$ cat config.mk
export PLATFORM = ihp-sg13g2
export DESIGN_NAME = pc_seq_flat
export DESIGN_NICKNAME = d
export VERILOG_FILES = /design/src/rtl/pc_pkg.sv /design/src/rtl/pc_seq_if.sv /design/src/rtl/pc_ras.sv /design/src/rtl/pc_seq.sv /design/src/flat_wrapper.sv
export SDC_FILE = /design/constraint.sdc
export NUM_CORES = 1
export LEC_CHECK = 0
export ABC_AREA = 1
export BUFFER_PORTS_ARGS = -buffer_cell sg13g2_buf_2
export CAP_MARGIN = 20
export CORE_ASPECT_RATIO = 1.1
export CORE_MARGIN = 20
export CORE_UTILIZATION = 28
export CTS_CLUSTER_SIZE = 4
export DETAILED_ROUTE_END_ITERATION = 16
export SYNTH_ARGS = -nofsm -noshare
export SYNTH_HDL_FRONTEND = slang
export SYNTH_HIERARCHICAL = 1
export SYNTH_SLANG_ARGS = --single-unit
$ cat constraint.sdc
create_clock -name clock -period 4.57 [get_ports clock]
set_clock_uncertainty 0.1 [all_clocks]
set_input_delay 0.6855 -clock clock [delete_from_list [all_inputs] [get_ports clock]]
set_output_delay 0.6855 -clock clock [all_outputs]
set_load 0.02 [all_outputs]
$ cat src/rtl/pc_pkg.sv
// Shared definitions for the pc_seq fetch-stage program counter:
// PC-select encodings and the matching enum.
package pc_pkg;

  localparam logic [2:0] PS_HOLD   = 3'b000;
  localparam logic [2:0] PS_INC    = 3'b001;
  localparam logic [2:0] PS_BRANCH = 3'b010;
  localparam logic [2:0] PS_JUMP   = 3'b011;
  localparam logic [2:0] PS_CALL   = 3'b100;
  localparam logic [2:0] PS_RET    = 3'b101;

  // Every 3-bit code has a member, so a cast from the raw select is always legal.
  typedef enum logic [2:0] {
    SEL_HOLD   = PS_HOLD,
    SEL_INC    = PS_INC,
    SEL_BRANCH = PS_BRANCH,
    SEL_JUMP   = PS_JUMP,
    SEL_CALL   = PS_CALL,
    SEL_RET    = PS_RET,
    SEL_RSV6   = 3'b110,
    SEL_RSV7   = 3'b111
  } pc_ps_t;

endpackage

$ cat src/rtl/pc_seq_if.sv
// Control/status bundle between the fetch controller (master) and pc_seq (slave).
interface pc_seq_if #(
  parameter int unsigned XLEN      = 32,
  parameter int unsigned RAS_DEPTH = 4
);
  localparam int unsigned CW = $clog2(RAS_DEPTH) + 1;

  logic [2:0]      ps;
  logic [XLEN-3:0] in;
  logic            stall;
  logic            trap;
  logic            err_clr;
  logic [XLEN-1:0] q;
  logic [XLEN-1:0] epc;
  logic [CW-1:0]   ras_count;
  logic            ras_empty;
  logic            ras_full;
  logic            ras_err;

  modport master (
    output ps, in, stall, trap, err_clr,
    input  q, epc, ras_count, ras_empty, ras_full, ras_err
  );

  modport slave (
    input  ps, in, stall, trap, err_clr,
    output q, epc, ras_count, ras_empty, ras_full, ras_err
  );
endinterface

$ cat src/rtl/pc_ras.sv
// Circular return-address stack: a full push overwrites the oldest entry,
// a pop on empty leaves state unchanged; both raise a one-cycle error pulse.
module pc_ras #(
  parameter int unsigned XLEN      = 32,
  parameter int unsigned RAS_DEPTH = 4
) (
  input  logic                           clock,
  input  logic                           reset_n,
  input  logic                           push,
  input  logic                           pop,
  input  logic [XLEN-1:0]                push_data,
  output logic [XLEN-1:0]                top_data,
  output logic [$clog2(RAS_DEPTH):0]     count,
  output logic                           overflow,
  output logic                           underflow
);
  localparam int unsigned AW = $clog2(RAS_DEPTH);
  localparam int unsigned CW = AW + 1;

  logic [AW-1:0]   ptr_q, ptr_d, top_idx;
  logic [CW-1:0]   cnt_q, cnt_d;
  logic [XLEN-1:0] mem_q [RAS_DEPTH];
  logic            full, empty;

  // ptr_q addresses the next free slot; the top of stack sits just below it.
  assign top_idx   = ptr_q - AW'(1);
  assign top_data  = mem_q[top_idx];
  assign full      = (cnt_q == CW'(RAS_DEPTH));
  assign empty     = (cnt_q == '0);
  assign count     = cnt_q;
  assign overflow  = push & full;
  assign underflow = pop & empty;

  always_comb begin
    ptr_d = ptr_q;
    cnt_d = cnt_q;
    if (push) begin
      ptr_d = ptr_q + AW'(1);
      if (!full) cnt_d = cnt_q + CW'(1);
    end else if (pop && !empty) begin
      ptr_d = ptr_q - AW'(1);
      cnt_d = cnt_q - CW'(1);
    end
  end

  always_ff @(posedge clock or negedge reset_n) begin
    if (!reset_n) begin
      ptr_q <= '0;
      cnt_q <= '0;
    end else begin
      ptr_q <= ptr_d;
      cnt_q <= cnt_d;
    end
  end

  always_ff @(posedge clock) begin
    if (push) mem_q[ptr_q] <= push_data;
  end
endmodule

$ cat src/rtl/pc_seq.sv
// Fetch-stage program counter: hold/inc/branch/jump/call/ret with trap
// redirect, stall, return-address stack and a sticky RAS error flag.
module pc_seq
  import pc_pkg::*;
#(
  parameter int unsigned     XLEN         = 32,
  parameter logic [XLEN-1:0] RESET_VECTOR = XLEN'(32'h8000_0000),
  parameter logic [XLEN-1:0] TRAP_VECTOR  = XLEN'(32'h8000_0100),
  parameter int unsigned     RAS_DEPTH    = 4
) (
  input logic      clock,
  input logic      reset_n,
  pc_seq_if.slave  bus
);
  localparam int unsigned CW = $clog2(RAS_DEPTH) + 1;

  if (RESET_VECTOR[1:0] != 2'b00) begin : g_bad_reset_vector
    $error("pc_seq: RESET_VECTOR must be word aligned");
  end
  if (TRAP_VECTOR[1:0] != 2'b00) begin : g_bad_trap_vector
    $error("pc_seq: TRAP_VECTOR must be word aligned");
  end
  if (RAS_DEPTH < 2 || (RAS_DEPTH & (RAS_DEPTH - 1)) != 0) begin : g_bad_ras_depth
    $error("pc_seq: RAS_DEPTH must be a power of two >= 2");
  end

  logic [XLEN-1:0] q_q, q_d, epc_q, epc_d, pc_inc, ras_top;
  logic            err_q, err_d;
  logic            push, pop, ovf, udf;
  logic [CW-1:0]   count;
  pc_ps_t          sel;

  assign sel    = pc_ps_t'(bus.ps);
  assign pc_inc = q_q + XLEN'(4);

  pc_ras #(
    .XLEN      (XLEN),
    .RAS_DEPTH (RAS_DEPTH)
  ) u_ras (
    .clock     (clock),
    .reset_n   (reset_n),
    .push      (push),
    .pop       (pop),
    .push_data (pc_inc),
    .top_data  (ras_top),
    .count     (count),
    .overflow  (ovf),
    .underflow (udf)
  );

  always_comb begin
    q_d   = q_q;
    epc_d = epc_q;
    push  = 1'b0;
    pop   = 1'b0;
    if (bus.trap) begin
      epc_d = q_q;
      q_d   = TRAP_VECTOR;
    end else if (!bus.stall) begin
      case (sel)
        SEL_INC:    q_d = pc_inc;
        // {in,2'b00} already equals sign_extend(in)<<2 modulo 2^XLEN.
        SEL_BRANCH: q_d = pc_inc + {bus.in, 2'b00};
        SEL_JUMP:   q_d = {bus.in, 2'b00};
        SEL_CALL: begin
          push = 1'b1;
          q_d  = {bus.in, 2'b00};
        end
        SEL_RET: begin
          pop = 1'b1;
          q_d = (count == '0) ? pc_inc : ras_top;
        end
        default: q_d = q_q;
      endcase
    end
    err_d = (ovf | udf) ? 1'b1 : (bus.err_clr ? 1'b0 : err_q);
  end

  always_ff @(posedge clock or negedge reset_n) begin
    if (!reset_n) begin
      q_q   <= RESET_VECTOR;
      epc_q <= '0;
      err_q <= 1'b0;
    end else begin
      q_q   <= q_d;
      epc_q <= epc_d;
      err_q <= err_d;
    end
  end

  assign bus.q         = q_q;
  assign bus.epc       = epc_q;
  assign bus.ras_count = count;
  assign bus.ras_empty = (count == '0);
  assign bus.ras_full  = (count == CW'(RAS_DEPTH));
  assign bus.ras_err   = err_q;
endmodule

$ cat src/flat_wrapper.sv
// flat-port wrapper written by rule: the top's interface ports become plain ports
module pc_seq_flat import pc_pkg::*;
#(
  parameter int unsigned     XLEN         = 32,
  parameter logic [XLEN-1:0] RESET_VECTOR = XLEN'(32'h8000_0000),
  parameter logic [XLEN-1:0] TRAP_VECTOR  = XLEN'(32'h8000_0100),
  parameter int unsigned     RAS_DEPTH    = 4
)
  (clock, reset_n, bus_ps, bus_in, bus_stall, bus_trap, bus_err_clr, bus_q, bus_epc, bus_ras_count, bus_ras_empty, bus_ras_full, bus_ras_err);
  pc_seq_if #(.XLEN(XLEN), .RAS_DEPTH(RAS_DEPTH)) bus_i ();
  input logic clock;
  input logic reset_n;
  input wire logic [$bits(bus_i.ps)-1:0] bus_ps;
  input wire logic [$bits(bus_i.in)-1:0] bus_in;
  input wire logic [$bits(bus_i.stall)-1:0] bus_stall;
  input wire logic [$bits(bus_i.trap)-1:0] bus_trap;
  input wire logic [$bits(bus_i.err_clr)-1:0] bus_err_clr;
  output wire logic [$bits(bus_i.q)-1:0] bus_q;
  output wire logic [$bits(bus_i.epc)-1:0] bus_epc;
  output wire logic [$bits(bus_i.ras_count)-1:0] bus_ras_count;
  output wire logic [$bits(bus_i.ras_empty)-1:0] bus_ras_empty;
  output wire logic [$bits(bus_i.ras_full)-1:0] bus_ras_full;
  output wire logic [$bits(bus_i.ras_err)-1:0] bus_ras_err;
  assign bus_i.ps = bus_ps;
  assign bus_i.in = bus_in;
  assign bus_i.stall = bus_stall;
  assign bus_i.trap = bus_trap;
  assign bus_i.err_clr = bus_err_clr;
  assign bus_q = bus_i.q;
  assign bus_epc = bus_i.epc;
  assign bus_ras_count = bus_i.ras_count;
  assign bus_ras_empty = bus_i.ras_empty;
  assign bus_ras_full = bus_i.ras_full;
  assign bus_ras_err = bus_i.ras_err;
  pc_seq #(.XLEN(XLEN), .RESET_VECTOR(RESET_VECTOR), .TRAP_VECTOR(TRAP_VECTOR), .RAS_DEPTH(RAS_DEPTH)) u_core (.clock(clock), .reset_n(reset_n), .bus(bus_i));
endmodule
Word level (Yosys, flattened, before mapping):

Memories as Yosys holds them, arrays and structs flattened.
Index checks and enable logic that the tools add are counted.

* flip-flop bits (word level): 70
* bits in writable memories: 128
* output and inout bits: 70
* memories: 1

* $add $sub $neg: 6
* eq/ne operators: 8
* mux-type cells: 19
* bitwise operators: 3
* reduce and logical (&&, ||, !) cells: 9

Memory list
* u_core.u_ras.mem_q: depth 4, bits a word 32, read ports 1, clocked after memory_dff 0, write ports 1, line pc_ras.sv:22 `logic [XLEN-1:0] mem_q [RAS_DEPTH];`

Operator list (count)
* 32-bit one-hot mux with 4 select lines: 1
* 32-bit two-way mux: 3
* 32-bit by 3-bit adder with 32-bit output (second input constant): 1
* 32-bit adder: 1
* 1-bit two-way mux: 10
* 3-bit equality test (second input constant): 3
* 3-bit two-way mux: 3
* 3-bit by 2-bit equality test with 1-bit output (second input constant): 2
* 5-bit nonzero test: 1
* 2-bit two-way mux: 2
* 2-bit AND reduction: 2
* 2-bit nonzero test: 2
* 3-bit by 1-bit adder with 3-bit output (second input constant): 1
* 3-bit by 1-bit equality test with 1-bit output (second input constant): 1
* 3-bit logical NOT: 1
* 3-bit by 1-bit subtractor with 3-bit output (second input constant): 1
* 2-bit by 1-bit adder with 2-bit output (second input constant): 1
* 1-bit bitwise AND: 2
* 2-bit by 1-bit != test with 1-bit output (second input constant): 1
* 2-bit != test (second input constant): 1
* 2-bit OR reduction: 1
* 2-bit by 1-bit subtractor with 2-bit output (second input constant): 1
* 1-bit logical AND: 1
* 1-bit logical NOT: 1
* 1-bit bitwise OR: 1

Longest topological paths before layout:

Gate-level depths: netlist (run 1).

* depth in word-level cells: 7
* gate-level depth with buffers: 35

Cells and area by module:

The synthesis (run 1) kept the hierarchy.

By module, submodules not included
* pc_ras: times used 1, cells an instance 606, area each 10708.0 um2, seq. area each 6515.5 um2
* pc_seq: times used 1, cells an instance 755, area each 8991.8 um2, seq. area each 3184.3 um2

Least setup slack after synthesis (run 1):

OpenSTA, ideal clock, no wires.

* kind: reg-to-reg
* start: reg u_core.q_q[2] (netlist: u_core/bus.q[2])
* end: reg u_core.q_q[31] (netlist: u_core/bus.q[31])
* arrival time: 3.122 ns
* required time: 4.352 ns
* setup slack: 1.229 ns
* cell stages (with the launch flop): 34
* clock period less this slack: 3.341 ns
* cells stage by stage: dfrbpq_1 > buf_8 > nand3_1 > nor2_2 > nand3_1 > nand2b_2 > nand2b_2 > nor2_2 > nand3_1 > nor2_2 > nand2_2 > nor2_2 > nand3_1 > nand2b_2 > nor3_2 > nand2_2 > nor2_2 > nand2_2 > nor3_2 > xor2_1 > or2_1 > nand2_2 > nor2_2 > nand2_2 > nand2_2 > nand2_2 > nand2_2 > nand3_1 > nand2_2 > nand2_2 > a21oi_1 > nand2b_2 > nand2_2 > nand2_2

* cells in the longest elaborated chain, start to end: 5
* elaborated cells between the ends (all ways): 6
* those cells by class: 2 x add/sub; 4 x mux

RTL lines
* start, declared: line pc_seq.sv:27 `logic [XLEN-1:0] q_q, q_d, epc_q, epc_d, pc_inc, ras_top;`
* start signal, assigned: line pc_seq.sv:85 `q_q <= q_d;`
* 32-bit by 3-bit adder with 32-bit output: line pc_seq.sv:34 `assign pc_inc = q_q + XLEN'(4);`
* net u_core.pc_inc[26]: line pc_seq.sv:27
* 32-bit adder: line pc_seq.sv:63 `SEL_BRANCH: q_d = pc_inc + {bus.in, 2'b00};`
* 32-bit one-hot mux with 4 select lines: line pc_seq.sv:60 `case (sel)`
* 32-bit two-way mux: line pc_seq.sv:59 `end else if (!bus.stall) begin`
* 32-bit two-way mux: line pc_seq.sv:56 `if (bus.trap) begin`

The timed path passes the listed nets, and every way through them passes these cells. The select of a mux whose other input is x is not followed.
A chain may end at the register's enable or synchronous reset.

Worst setup path in the final report (run 1):

Ends and elaborated chain as after synthesis.

==> flow_metrics.tcl, run 1 <==
set metrics [dict create \
    status "finished with violations" \
    violations "fanout limit" \
    cp_slowest_cell "dfrbpq_1" \
    drc 0 \
    grt_pass1_vias 10004 \
    hold_ws_ns 0.1869 \
    grt_max_degree 17 \
    power_mw 5.240 \
    area_delta_synth_final_pct 17.05 \
    cts_buffers 49 \
    drive_above_1_share 0.1176 \
    crit_family "simple AND/OR/NAND/NOR gates" \
    ctsResizeCount 0 \
    multi_input_area_um2 8426 \
    overflow 0 \
    cts_sinks 198 \
    setup_tns_ns 0 \
    synth_cell_types 32 \
    firstDrtPassIters 5 \
    crit_type "flip-flop to flip-flop" \
    final_nets 1717 \
    routedWlPerCell_um 26.02 \
    ys.flop_type "dfrbpq_1" \
    yosysTopAreaCell "dfrbpq_1" \
    hold_viol 0 \
    cts_tree "built" \
    postCtsHoldBufs 0 \
    grt_antenna_before_repair 0 \
    syn_avg_cell_area_um2 14.48 \
    synth_seq_cells 198 \
    crit_fanout 7 \
    cts_setup_buffers 0 \
    leakage_nw 2960 \
    drt_iter0_markers 600 \
    period_minus_slack_ns 3.879 \
    grt_pass1_wl_um 66900 \
    slowest_delay_ns 0.25 \
    core_area_um2 68720 \
    design.die.area_um2 93210 \
    vias 10192 \
    antenna_left 0 \
    drv_fanout 1 \
    dieHeight_um 318.2 \
    routedLengthmetal2_um 22310 \
    gr-usage-all-layers 0.06113 \
    htreeDepth 5 \
    cp.arrival_ns 4.04 \
    seqPwrFrac 0.534 \
    worst-path-buf-inv 0 \
    p_int_mw 4.010 \
    synth_cells 1361 \
    synth-seq-area-share 0.4924 \
    dr_wl_metal4_um 2186 \
    wl_metal3_um 19260 \
    slew_headroom 0.8329 \
    die_x_um 292.9 \
    yosys-top-cells-count "nand2_1 (315), dfrbpq_1 (198), o21ai_1 (141), inv_1 (135), nor2_1 (119)" \
    yosys-top-cells-area "dfrbpq_1 (49%), nand2_1 (12%), o21ai_1 (6.5%)" \
    routed_wl_um 43790 \
    start_util 0.2867 \
    drv_cap 0 \
    power_density_nw_per_um2 227.2 \
    p_sw_frac 0.2342 \
    netlist_area_um2 19700 \
    insertion_delay_ns 0.38 \
    final.fill_count 4485 \
    ioPinCount 108 \
    hold_path.class "flip-flop to flip-flop" \
    gp_congestion 0.4630 \
    clock-root-buffer "buf_8" \
    final_max_slew_viol_count 0 \
    num_rows 72 \
    insertedDiodeCount 0 \
    regArea_um2 9700 \
    dp_hpwl_um 35270 \
    p_clk_frac 0.304 \
    worst_slew_pin_slew_ns 0.4189 \
    yosys_warnings 5 \
    p_comb_frac 0.162 \
    cp_common_cell "nand2_2" \
    tapCellCount 0 \
    p_switching_mw 1.227 \
    period_share 0.8489 \
    vias_per_cell 6.056 \
    numPortBuffers 107 \
    ir_drop_v 0.004335 \
    crit_path_start_kind "flip-flop" \
    yosysTopAreaCellShare 0.4924 \
    clock.fmax_mhz 257.8 \
    cts_buffer_depth 3 \
    critPathRequiredTime_ns 4.73 \
    setup_viol 0 \
    path_clk_slew_ns 0.03 \
    end_kind "flip-flop" \
    synth.most_common_cell "nand2_1" \
    rsz0062_at_grt "no" \
]
[cell usage in the layout (no fill, tap or decap), drive strengths merged]
master | netlist | final
a21o | 1 | 1
inv | 138 | 144
xor2 | 5 | 5
nand3 | 44 | 44
nor2 | 132 | 132
nor3 | 12 | 12
a21oi | 99 | 99
a221oi | 4 | 4
nand4 | 15 | 15
or3 | 1 | 1
dfrbpq | 198 | 198
nand3b | 17 | 17
o21ai | 141 | 141
nand2b | 17 | 17
nor2b | 18 | 18
or2 | 8 | 8
nor4 | 1 | 1
tiehi | 1 | 128
nand2 | 333 | 333
buf | 68 | 257
and2 | 6 | 6
xnor2 | 26 | 26
mux2 | 3 | 3
a22oi | 73 | 73
[worst reg2reg max path: cells and delay by family (launching register included)]
| family | cells | stage delay [ns] |
|---|---|---|
| AND/OR/NAND/NOR | 31 | 3.19 |
| flip-flops | 1 | 0.25 |
| XOR/XNOR | 1 | 0.22 |
[cell families after synthesis]
kind of cell	synth area share
AND/OR/NAND/NOR	0.2477
buffers and inverters	0.07967
flip-flops	0.4924
other	0.0003684
multiplexers	0.002763
AO/OA/AOI/OAI	0.1543
XOR/XNOR	0.02284
[metal layers]
layer | share of wire | vias up | track usage
Metal2 | 0.51 | 4743 | 0.1510
Metal3 | 0.44 | 297 | 0.09758
Metal1 | - | 5148 | -
Metal5 | 0.00062 | - | 0
Metal4 | 0.050 | 4 | 0.001046
[worst paths after layout]
path / slack (ns) / end / from / depth (start not counted)
worst max-delay path: 0.69 / u_core/bus.q[31]$_DFFE_PN1P_ / u_core/bus.q[2]$_DFFE_PN0P_ / 32
worst min-delay path: 0.19 / u_core/u_ras/mem_q[0][2]$_DFFE_PP_ / u_core/u_ras/mem_q[0][2]$_DFFE_PP_ / 2
worst max register to register: 0.69 / u_core/bus.q[31]$_DFFE_PN1P_ / u_core/bus.q[2]$_DFFE_PN0P_ / 32
worst min register to register: 0.19 / u_core/u_ras/mem_q[0][2]$_DFFE_PP_ / u_core/u_ras/mem_q[0][2]$_DFFE_PP_ / 2
max in group asynchronous: 3.06 / u_core/bus.q[4]$_DFFE_PN0P_ / reset_n / 4
min in group asynchronous: 0.45 / u_core/bus.epc[23]$_DFFE_PN0P_ / reset_n / 1
[power by group through the flow]
| stage | Combinational [mW] | Clock [mW] | Sequential, mW |
|---|---|---|---|
| floorplan | 0.527 | 0 | 2.82 |
| global placement | 0.835 | 0 | 2.81 |
| detailed placement | 0.847 | 0 | 2.82 |
| CTS | 0.849 | 1.61 | 2.80 |
| global route | 0.953 | 1.69 | 2.82 |
| finish | 0.848 | 1.59 | 2.80 |
[state kept, by name, summed over array words and instances, names as in the netlist]
signal / flops
u_core/u_ras/count: 3
u_core/bus.ras_err: 1
u_core/u_ras/ptr_q: 2
u_core/bus.epc: 32
u_core/bus.q: 32
u_core/u_ras/mem_q: 128
[metrics by stage]
step	worst slack, ns	cell area, um^2	instances	util
2_1_floorplan	1.229	20620	1488	-
3_3_place_gp	0.9262	21520	1628	0.3132
3_5_place_dp	0.7936	21520	1628	0.3132
4_1_cts	0.7488	23060	1683	0.3356
5_1_grt	0.3639	23060	1683	0.3356
6_report	0.6907	23060	1683	0.3356
[area by class of cell]
cell class	count	area share
sequential	198	0.4206
multi-input combinational	956	0.3654
timing repair buffer	208	0.07427
clock buffer	49	0.06522
tie	128	0.04028
inverter	138	0.03281
clock inverter	6	0.001416
No activity file was read; power rests on OpenSTA's default activity.
==> run 2: changes to the inputs <==
--- a/config.mk
+++ b/config.mk
@@ -5,7 +5,7 @@
 export SDC_FILE = /design/constraint.sdc
 export NUM_CORES = 1
 export LEC_CHECK = 0
-export ABC_AREA = 1
+export ABC_AREA = 0
 export BUFFER_PORTS_ARGS = -buffer_cell sg13g2_buf_2
 export CAP_MARGIN = 20
 export CORE_ASPECT_RATIO = 1.1
==> constraint.sdc (replaced) <==
create_clock -name clock -period 3.9 [get_ports clock]
set_clock_uncertainty 0.1 [all_clocks]
set_input_delay 0.585 -clock clock [delete_from_list [all_inputs] [get_ports clock]]
set_output_delay 0.585 -clock clock [all_outputs]
set_load 0.02 [all_outputs]
==> run 2 against run 1 <==
Final area is 10% higher. Critical endpoint is now u_core/bus.q[29]$_DFFE_PN0P_. Die area is 7.4% higher. Global-route usage rose by 0.29 points. Register-to-register slack got worse by 0.41 ns. Final cell count fell by 13%. Wire length rose by 12%. Synthesized cell count shrank 15%. The run still ends with fanout limit unresolved.
==> flow_metrics.tcl, run 2 <==
set metrics [dict create \
    grt_antenna_before_repair 0 \
    critPathRequiredTime_ns 3.97 \
    p_sw_frac 0.1851 \
    cts_setup_buffers 0 \
    netlist_area_um2 21390 \
    yosysTopAreaCellShare 0.4536 \
    seqPwrFrac 0.463 \
    synth_seq_cells 198 \
    synth_cell_types 38 \
    slew_headroom 0.6586 \
    layout_commonest_cell "dfrbpq_1" \
    insertion_delay_ns 0.30 \
    yosys-top-cells-area "dfrbpq_1 (45%), mux2_1 (14%), mux4_1 (5.7%)" \
    p_int_mw 5.308 \
    firstDrtPassIters 4 \
    gr-usage-all-layers 0.06401 \
    worst_slew_pin_slew_ns 0.8561 \
    final_cell_mix "dfrbpq_1 (198), mux2_1 (167), tiehi (128)" \
    clock-root-buffer "buf_16" \
    ctsResizeCount 0 \
    power_density_nw_per_um2 256.8 \
    violations "fanout limit" \
    hold_ws_ns 0.1864 \
    tapCellCount 0 \
    period_minus_slack_ns 3.617 \
    vias 9657 \
    use_metal3 0.09729 \
    routedLengthmetal2_um 26210 \
    cp_common_cell "a221oi_1" \
    yosys-top-cells-count "dfrbpq_1 (198), mux2_1 (167), o21ai_1 (83), a21oi_1 (72), buf_1 (70)" \
    overflow 0 \
    yosys_warnings 5 \
    dieHeight_um 329.9 \
    crit_path_start_kind "flip-flop" \
    p_comb_frac 0.142 \
    num_rows 75 \
    vias_per_cell 6.628 \
    globalRoutemetal4Util 0.001421 \
    largest-register "u_core/u_ras/mem_q" \
    routedWlPerCell_um 33.67 \
    grt_pass1_wl_um 72850 \
    wl_metal3_um 20930 \
    cts_tree "built" \
    drive_above_1_share 0.1181 \
    final_nets 1491 \
    dp_hpwl_um 38100 \
    regArea_um2 9700 \
    antenna_left 0 \
    hold_viol 0 \
    drv_fanout 1 \
    yosysTopAreaCell "dfrbpq_1" \
    cp_cell_sequence "nand4_1 -> buf_1 -> or2_1 -> a221oi_1 -> a21o_1 -> o21ai_1 -> nor3_2 -> a221oi_1 -> or3_1 -> a221oi_1 -> o21ai_1 -> nand3_1 -> a221oi_1 -> nor3_2 -> a21oi_2 -> xnor2_1 -> and4_1 -> or4_1" \
    cts_buffers 49 \
    busiest_layer "Metal2" \
    synth-seq-area-share 0.4536 \
    final.fill_count 4732 \
    ioPinCount 108 \
    leakage_nw 3225 \
    status "finished with violations" \
    ir_drop_v 0.003003 \
    numPortBuffers 107 \
    crit_type "flip-flop to flip-flop" \
    grt_pass1_vias 9704 \
    period_share 0.9276 \
    cp.arrival_ns 3.69 \
    syn_avg_cell_area_um2 18.55 \
    core_area_um2 74570 \
    crit_family "simple AND/OR/NAND/NOR gates" \
    drv_cap 0 \
    crit_fanout 8 \
    worst-path-buf-inv 1 \
    start_util 0.2868 \
    end_kind "flip-flop" \
    drt_iter0_markers 551 \
    multi_input_area_um2 10380 \
    area_delta_synth_final_pct 18.67 \
    p_switching_mw 1.207 \
    cts_buffer_depth 3 \
    rsz0062_at_grt "no" \
    synth_cells 1153 \
    cp_slowest_cell "a221oi_1" \
    setup_viol 0 \
    path_clk_slew_ns 0.02 \
    setup_tns_ns 0 \
    clock.fmax_mhz 276.4 \
    die_x_um 303.5 \
    design.die.area_um2 100100 \
    drc 0 \
    p_clk_frac 0.395 \
    postCtsHoldBufs 0 \
    hold_path.class "flip-flop to flip-flop" \
    dr_wl_metal4_um 1913 \
    slowest_delay_ns 0.30 \
    grt_max_degree 17 \
    cts_sinks 198 \
    routed_wl_um 49060 \
    largest_register_ffs 128 \
    synth.most_common_cell "dfrbpq_1" \
    htreeDepth 5 \
    gp_congestion 0.5326 \
    final_max_slew_viol_count 0 \
    insertedDiodeCount 0 \
    ys.flop_type "dfrbpq_1" \
    use_metal2 0.1649 \
]
[run 2: cell count changes in the layout (fill, tap and decap cells not counted), moves of 27 or more]
cell,change
buf_16,+33
a22oi_1,-36
a21o_1,+33
mux4_1,+32
buf_8,-33
nand2_1,-248
mux2_1,+164
inv_1,-89
a21oi_1,-27
o21ai_1,-58
nor2_1,-54
[run 2: cell type report]
class | count | area share
Inverter | 47 | 0.01015
Clock inverter | 6 | 0.001287
Multi-Input combinational cell | 801 | 0.4091
Tie cell | 128 | 0.03660
Clock buffer | 49 | 0.08758
Sequential cell | 198 | 0.3822
Timing Repair Buffer | 228 | 0.07306
[run 2: cell families (layout without fill, tap and decap cells)]
family	count (synthesis)	after routing	synth area share
flip-flops	198	198	0.4536
AND/OR/NAND/NOR	285	285	0.1203
other	1	128	0.0003394
multiplexers	199	199	0.1987
XOR/XNOR	63	63	0.04276
buffers and inverters	153	330	0.06058
AO/OA/AOI/OAI	254	254	0.1237
[run 2: per-stage QoR]
stage	instance area (um^2)	util	setup slack [ns]	power (mW)	instances
6_report	25380	0.3403	0.2825	6.518	1457
5_1_grt	25380	0.3403	0.009054	6.687	1457
4_1_cts	25380	0.3403	0.3190	6.533	1457
3_5_place_dp	23120	0.3101	0.1620	3.960	1402
3_3_place_gp	23120	0.3101	0.2352	3.948	1402
2_1_floorplan	22310	-	0.6560	3.785	1280
[run 2: power groups by stage]
stage / sequential (mW) / combinational (mW) / clock [mW]
5_1_grt: 3.03 / 0.986 / 2.67
3_5_place_dp: 3.04 / 0.922 / 0
4_1_cts: 3.02 / 0.927 / 2.59
3_3_place_gp: 3.03 / 0.916 / 0
6_report: 3.02 / 0.928 / 2.57
2_1_floorplan: 3.01 / 0.770 / 0
[run 2: worst paths after layout]
| kind | from | to | slack, ns | depth (start not counted) |
|---|---|---|---|---|
| hold / removal | u_core/bus.ras_err$_DFFE_PN0P_ | u_core/bus.ras_err$_DFFE_PN0P_ | 0.19 | 2 |
| max in group asynchronous | reset_n | u_core/bus.q[8]$_DFFE_PN0P_ | 2.42 | 4 |
| hold reg to reg | u_core/bus.ras_err$_DFFE_PN0P_ | u_core/bus.ras_err$_DFFE_PN0P_ | 0.19 | 2 |
| setup / recovery | u_core/bus.q[5]$_DFFE_PN0P_ | u_core/bus.q[29]$_DFFE_PN0P_ | 0.28 | 18 |
| setup reg to reg | u_core/bus.q[5]$_DFFE_PN0P_ | u_core/bus.q[29]$_DFFE_PN0P_ | 0.28 | 18 |
| min in group asynchronous | reset_n | u_core/bus.epc[23]$_DFFE_PN0P_ | 0.44 | 1 |
[run 2: routing by layer]
layer	vias up	share of wire
Metal1	4795	-
Metal2	4558	0.53
Metal3	304	0.43
Metal4	0	0.039
Metal5	-	0
[run 2: worst min-delay path: cells and delay by family, from the launching register on]
| family | cells | cell delay, ns |
|---|---|---|
| DFF | 1 | 0.17 |
| AOI/OAI and AO/OA | 1 | 0.04 |
| buffers and inverters | 1 | 0.03 |
==> run 3: changes to the inputs <==
--- a/config.mk
+++ b/config.mk
@@ -6,13 +6,13 @@
 export NUM_CORES = 1
 export LEC_CHECK = 0
 export ABC_AREA = 0
-export BUFFER_PORTS_ARGS = -buffer_cell sg13g2_buf_2
 export CAP_MARGIN = 20
 export CORE_ASPECT_RATIO = 1.1
 export CORE_MARGIN = 20
 export CORE_UTILIZATION = 28
 export CTS_CLUSTER_SIZE = 4
 export DETAILED_ROUTE_END_ITERATION = 16
+export DONT_BUFFER_PORTS = 1
 export SYNTH_ARGS = -nofsm -noshare
 export SYNTH_HDL_FRONTEND = slang
 export SYNTH_HIERARCHICAL = 1
==> run 3 against run 2 <==
The flow still finishes with violations (fanout limit). Wire length up 2.4%. Sequential share of layout area up 1.6 points. Sequential power about the same. Critical endpoint unchanged. Largest cell class unchanged.
==> flow_metrics.tcl, run 3 (synthesis gave the netlist of run 2 again) <==
set metrics [dict create \
    dieHeight_um 329.9 \
    ctsResizeCount 0 \
    critPathRequiredTime_ns 3.98 \
    drt_iter0_markers 585 \
    slew_headroom 0.6319 \
    tapCellCount 0 \
    ir_drop_v 0.004053 \
    gr-usage-all-layers 0.06618 \
    start_util 0.2868 \
    routedWlPerCell_um 37.50 \
    htreeDepth 5 \
    rsz0062_at_grt "no" \
    drv_cap 0 \
    use_metal3 0.1037 \
    num_rows 75 \
    firstDrtPassIters 4 \
    final_nets 1374 \
    multi_input_area_um2 10380 \
    postCtsHoldBufs 0 \
    numPortBuffers 0 \
    final.fill_count 4721 \
    hold_path.class "flip-flop to flip-flop" \
    rr_worst_depth 20 \
    cts_buffers 49 \
    insertion_delay_ns 0.30 \
    drv_fanout 1 \
    dp_slack_ns 0.2167 \
    r2r_slack_ns 0.32 \
    die_x_um 303.5 \
    end_kind "flip-flop" \
    drc 0 \
    setup_tns_ns 0 \
    crit_type "flip-flop to flip-flop" \
    largest_register_ffs 128 \
    clock.fmax_mhz 279.2 \
    cp.arrival_ns 3.66 \
    final_cell_mix "dfrbpq_1 (198), mux2_1 (167), tiehi (128)" \
    period_share 0.9185 \
    worst_slew_pin_slew_ns 0.9230 \
    hold_viol 0 \
    fin_ws_ns 0.3178 \
    path_clk_slew_ns 0.02 \
    ioPinCount 108 \
    drive_above_1_share 0.04925 \
    cts_tree "built" \
    insertedDiodeCount 0 \
    cts_setup_buffers 0 \
    clock-root-buffer "buf_16" \
    setup_viol 0 \
    grt_pass1_wl_um 74600 \
    regArea_um2 9700 \
    area_delta_synth_final_pct 13.80 \
    cts_buffer_depth 3 \
    cp-startpoint "u_core/bus.q[2]$_DFFE_PN0P_" \
    r2r_start "u_core/bus.q[2]$_DFFE_PN0P_" \
    globalRoutemetal4Util 0.001938 \
    gp_congestion 0.5325 \
    grt_antenna_before_repair 0 \
    violations "fanout limit" \
    antenna_left 0 \
    postLayoutCoreUtil 0.3264 \
    power_density_nw_per_um2 265.3 \
    cts_sinks 198 \
    overflow 0 \
    status "finished with violations" \
    busiest_layer "Metal2" \
    use_metal2 0.1659 \
    largest-register "u_core/u_ras/mem_q" \
    design.die.area_um2 100100 \
    final_max_slew_viol_count 0 \
    dp_hpwl_um 37970 \
    layout_commonest_cell "dfrbpq_1" \
    grt_pass1_vias 9442 \
    core_area_um2 74570 \
    routed_wl_um 50250 \
    vias_per_cell 7.018 \
    grt_max_degree 71 \
    leakage_nw 3290 \
    crit_path_end "u_core/bus.q[29]$_DFFE_PN0P_" \
    reg2reg_to "u_core/bus.q[29]$_DFFE_PN0P_" \
    crit_fanout 8 \
    crit_path_start_kind "flip-flop" \
    vias 9404 \
    period_minus_slack_ns 3.582 \
]
[run 3: cell types whose count changed in the layout (fill, tap and decap cells not counted)]
cell and change:
buf_2 -106, buf_1 -11
[run 3: area by class of cell]
class / instances / share of cell area
clock buffer: 49 / 0.09132
clock inverter: 6 / 0.001342
inverter: 47 / 0.01059
multi-input combinational: 801 / 0.4266
sequential: 198 / 0.3985
tie: 128 / 0.03817
timing repair buffer: 111 / 0.03340
[run 3: per-stage QoR]
step           cell area [um^2]  hold slack [ns]  std cells  total power, mW
6_report                  24340           0.2159       1340            6.458
5_1_grt                   24340           0.2041       1340            6.622
4_1_cts                   24290           0.2170       1334            6.477
3_5_place_dp              22040           0.2095       1279            3.902
3_3_place_gp              22040           0.2077       1279            3.893
2_1_floorplan             22310           0.1985       1280            3.785
[run 3: how the worst min path moves through the flow]
stage / start / slack [ns] / depth (start not counted) / endpoint
floorplan: u_core/u_ras/mem_q[0][0]$_DFFE_PP_ / 0.20 / 1 / u_core/u_ras/mem_q[0][0]$_DFFE_PP_
global placement: u_core/u_ras/mem_q[0][28]$_DFFE_PP_ / 0.21 / 1 / u_core/u_ras/mem_q[0][28]$_DFFE_PP_
global route: bus_err_clr / 0.20 / 1 / u_core/bus.ras_err$_DFFE_PN0P_
finish: u_core/u_ras/mem_q[1][15]$_DFFE_PP_ / 0.22 / 1 / u_core/u_ras/mem_q[1][15]$_DFFE_PP_
CTS: u_core/u_ras/mem_q[1][6]$_DFFE_PP_ / 0.22 / 1 / u_core/u_ras/mem_q[1][6]$_DFFE_PP_
detailed placement: u_core/u_ras/mem_q[3][29]$_DFFE_PP_ / 0.21 / 1 / u_core/u_ras/mem_q[3][29]$_DFFE_PP_
[run 3: power breakdown]
group / switching, mW / internal (mW) / total, mW
Sequential: 0.0850 / 2.95 / 3.03
Combinational: 0.343 / 0.513 / 0.856
Clock: 0.743 / 1.82 / 2.57
Total: 1.17 / 5.28 / 6.46
[run 3: layer usage]
layer	routed length, um	vias to the layer above
Metal2	26110	4520
Metal1	-	4558
Metal5	22	-
Metal4	1929	3
Metal3	22180	323
[run 3: critical path, stage by stage, from the launching register on]
cell and delay [ns]:
dfrbpq_1 0.21, buf_1 0.12, buf_1 0.17, nor2_1 0.12, a21o_1 0.13, a221oi_1 0.07
buf_2 0.14, o21ai_1 0.17, a221oi_1 0.20, nor3_2 0.14, a221oi_1 0.10, or3_1 0.21
a221oi_1 0.33, o21ai_1 0.16, nand3_1 0.11, a221oi_1 0.10, nor3_2 0.30, a21oi_2 0.14
xnor2_1 0.13, and4_1 0.10, or4_1 0.20
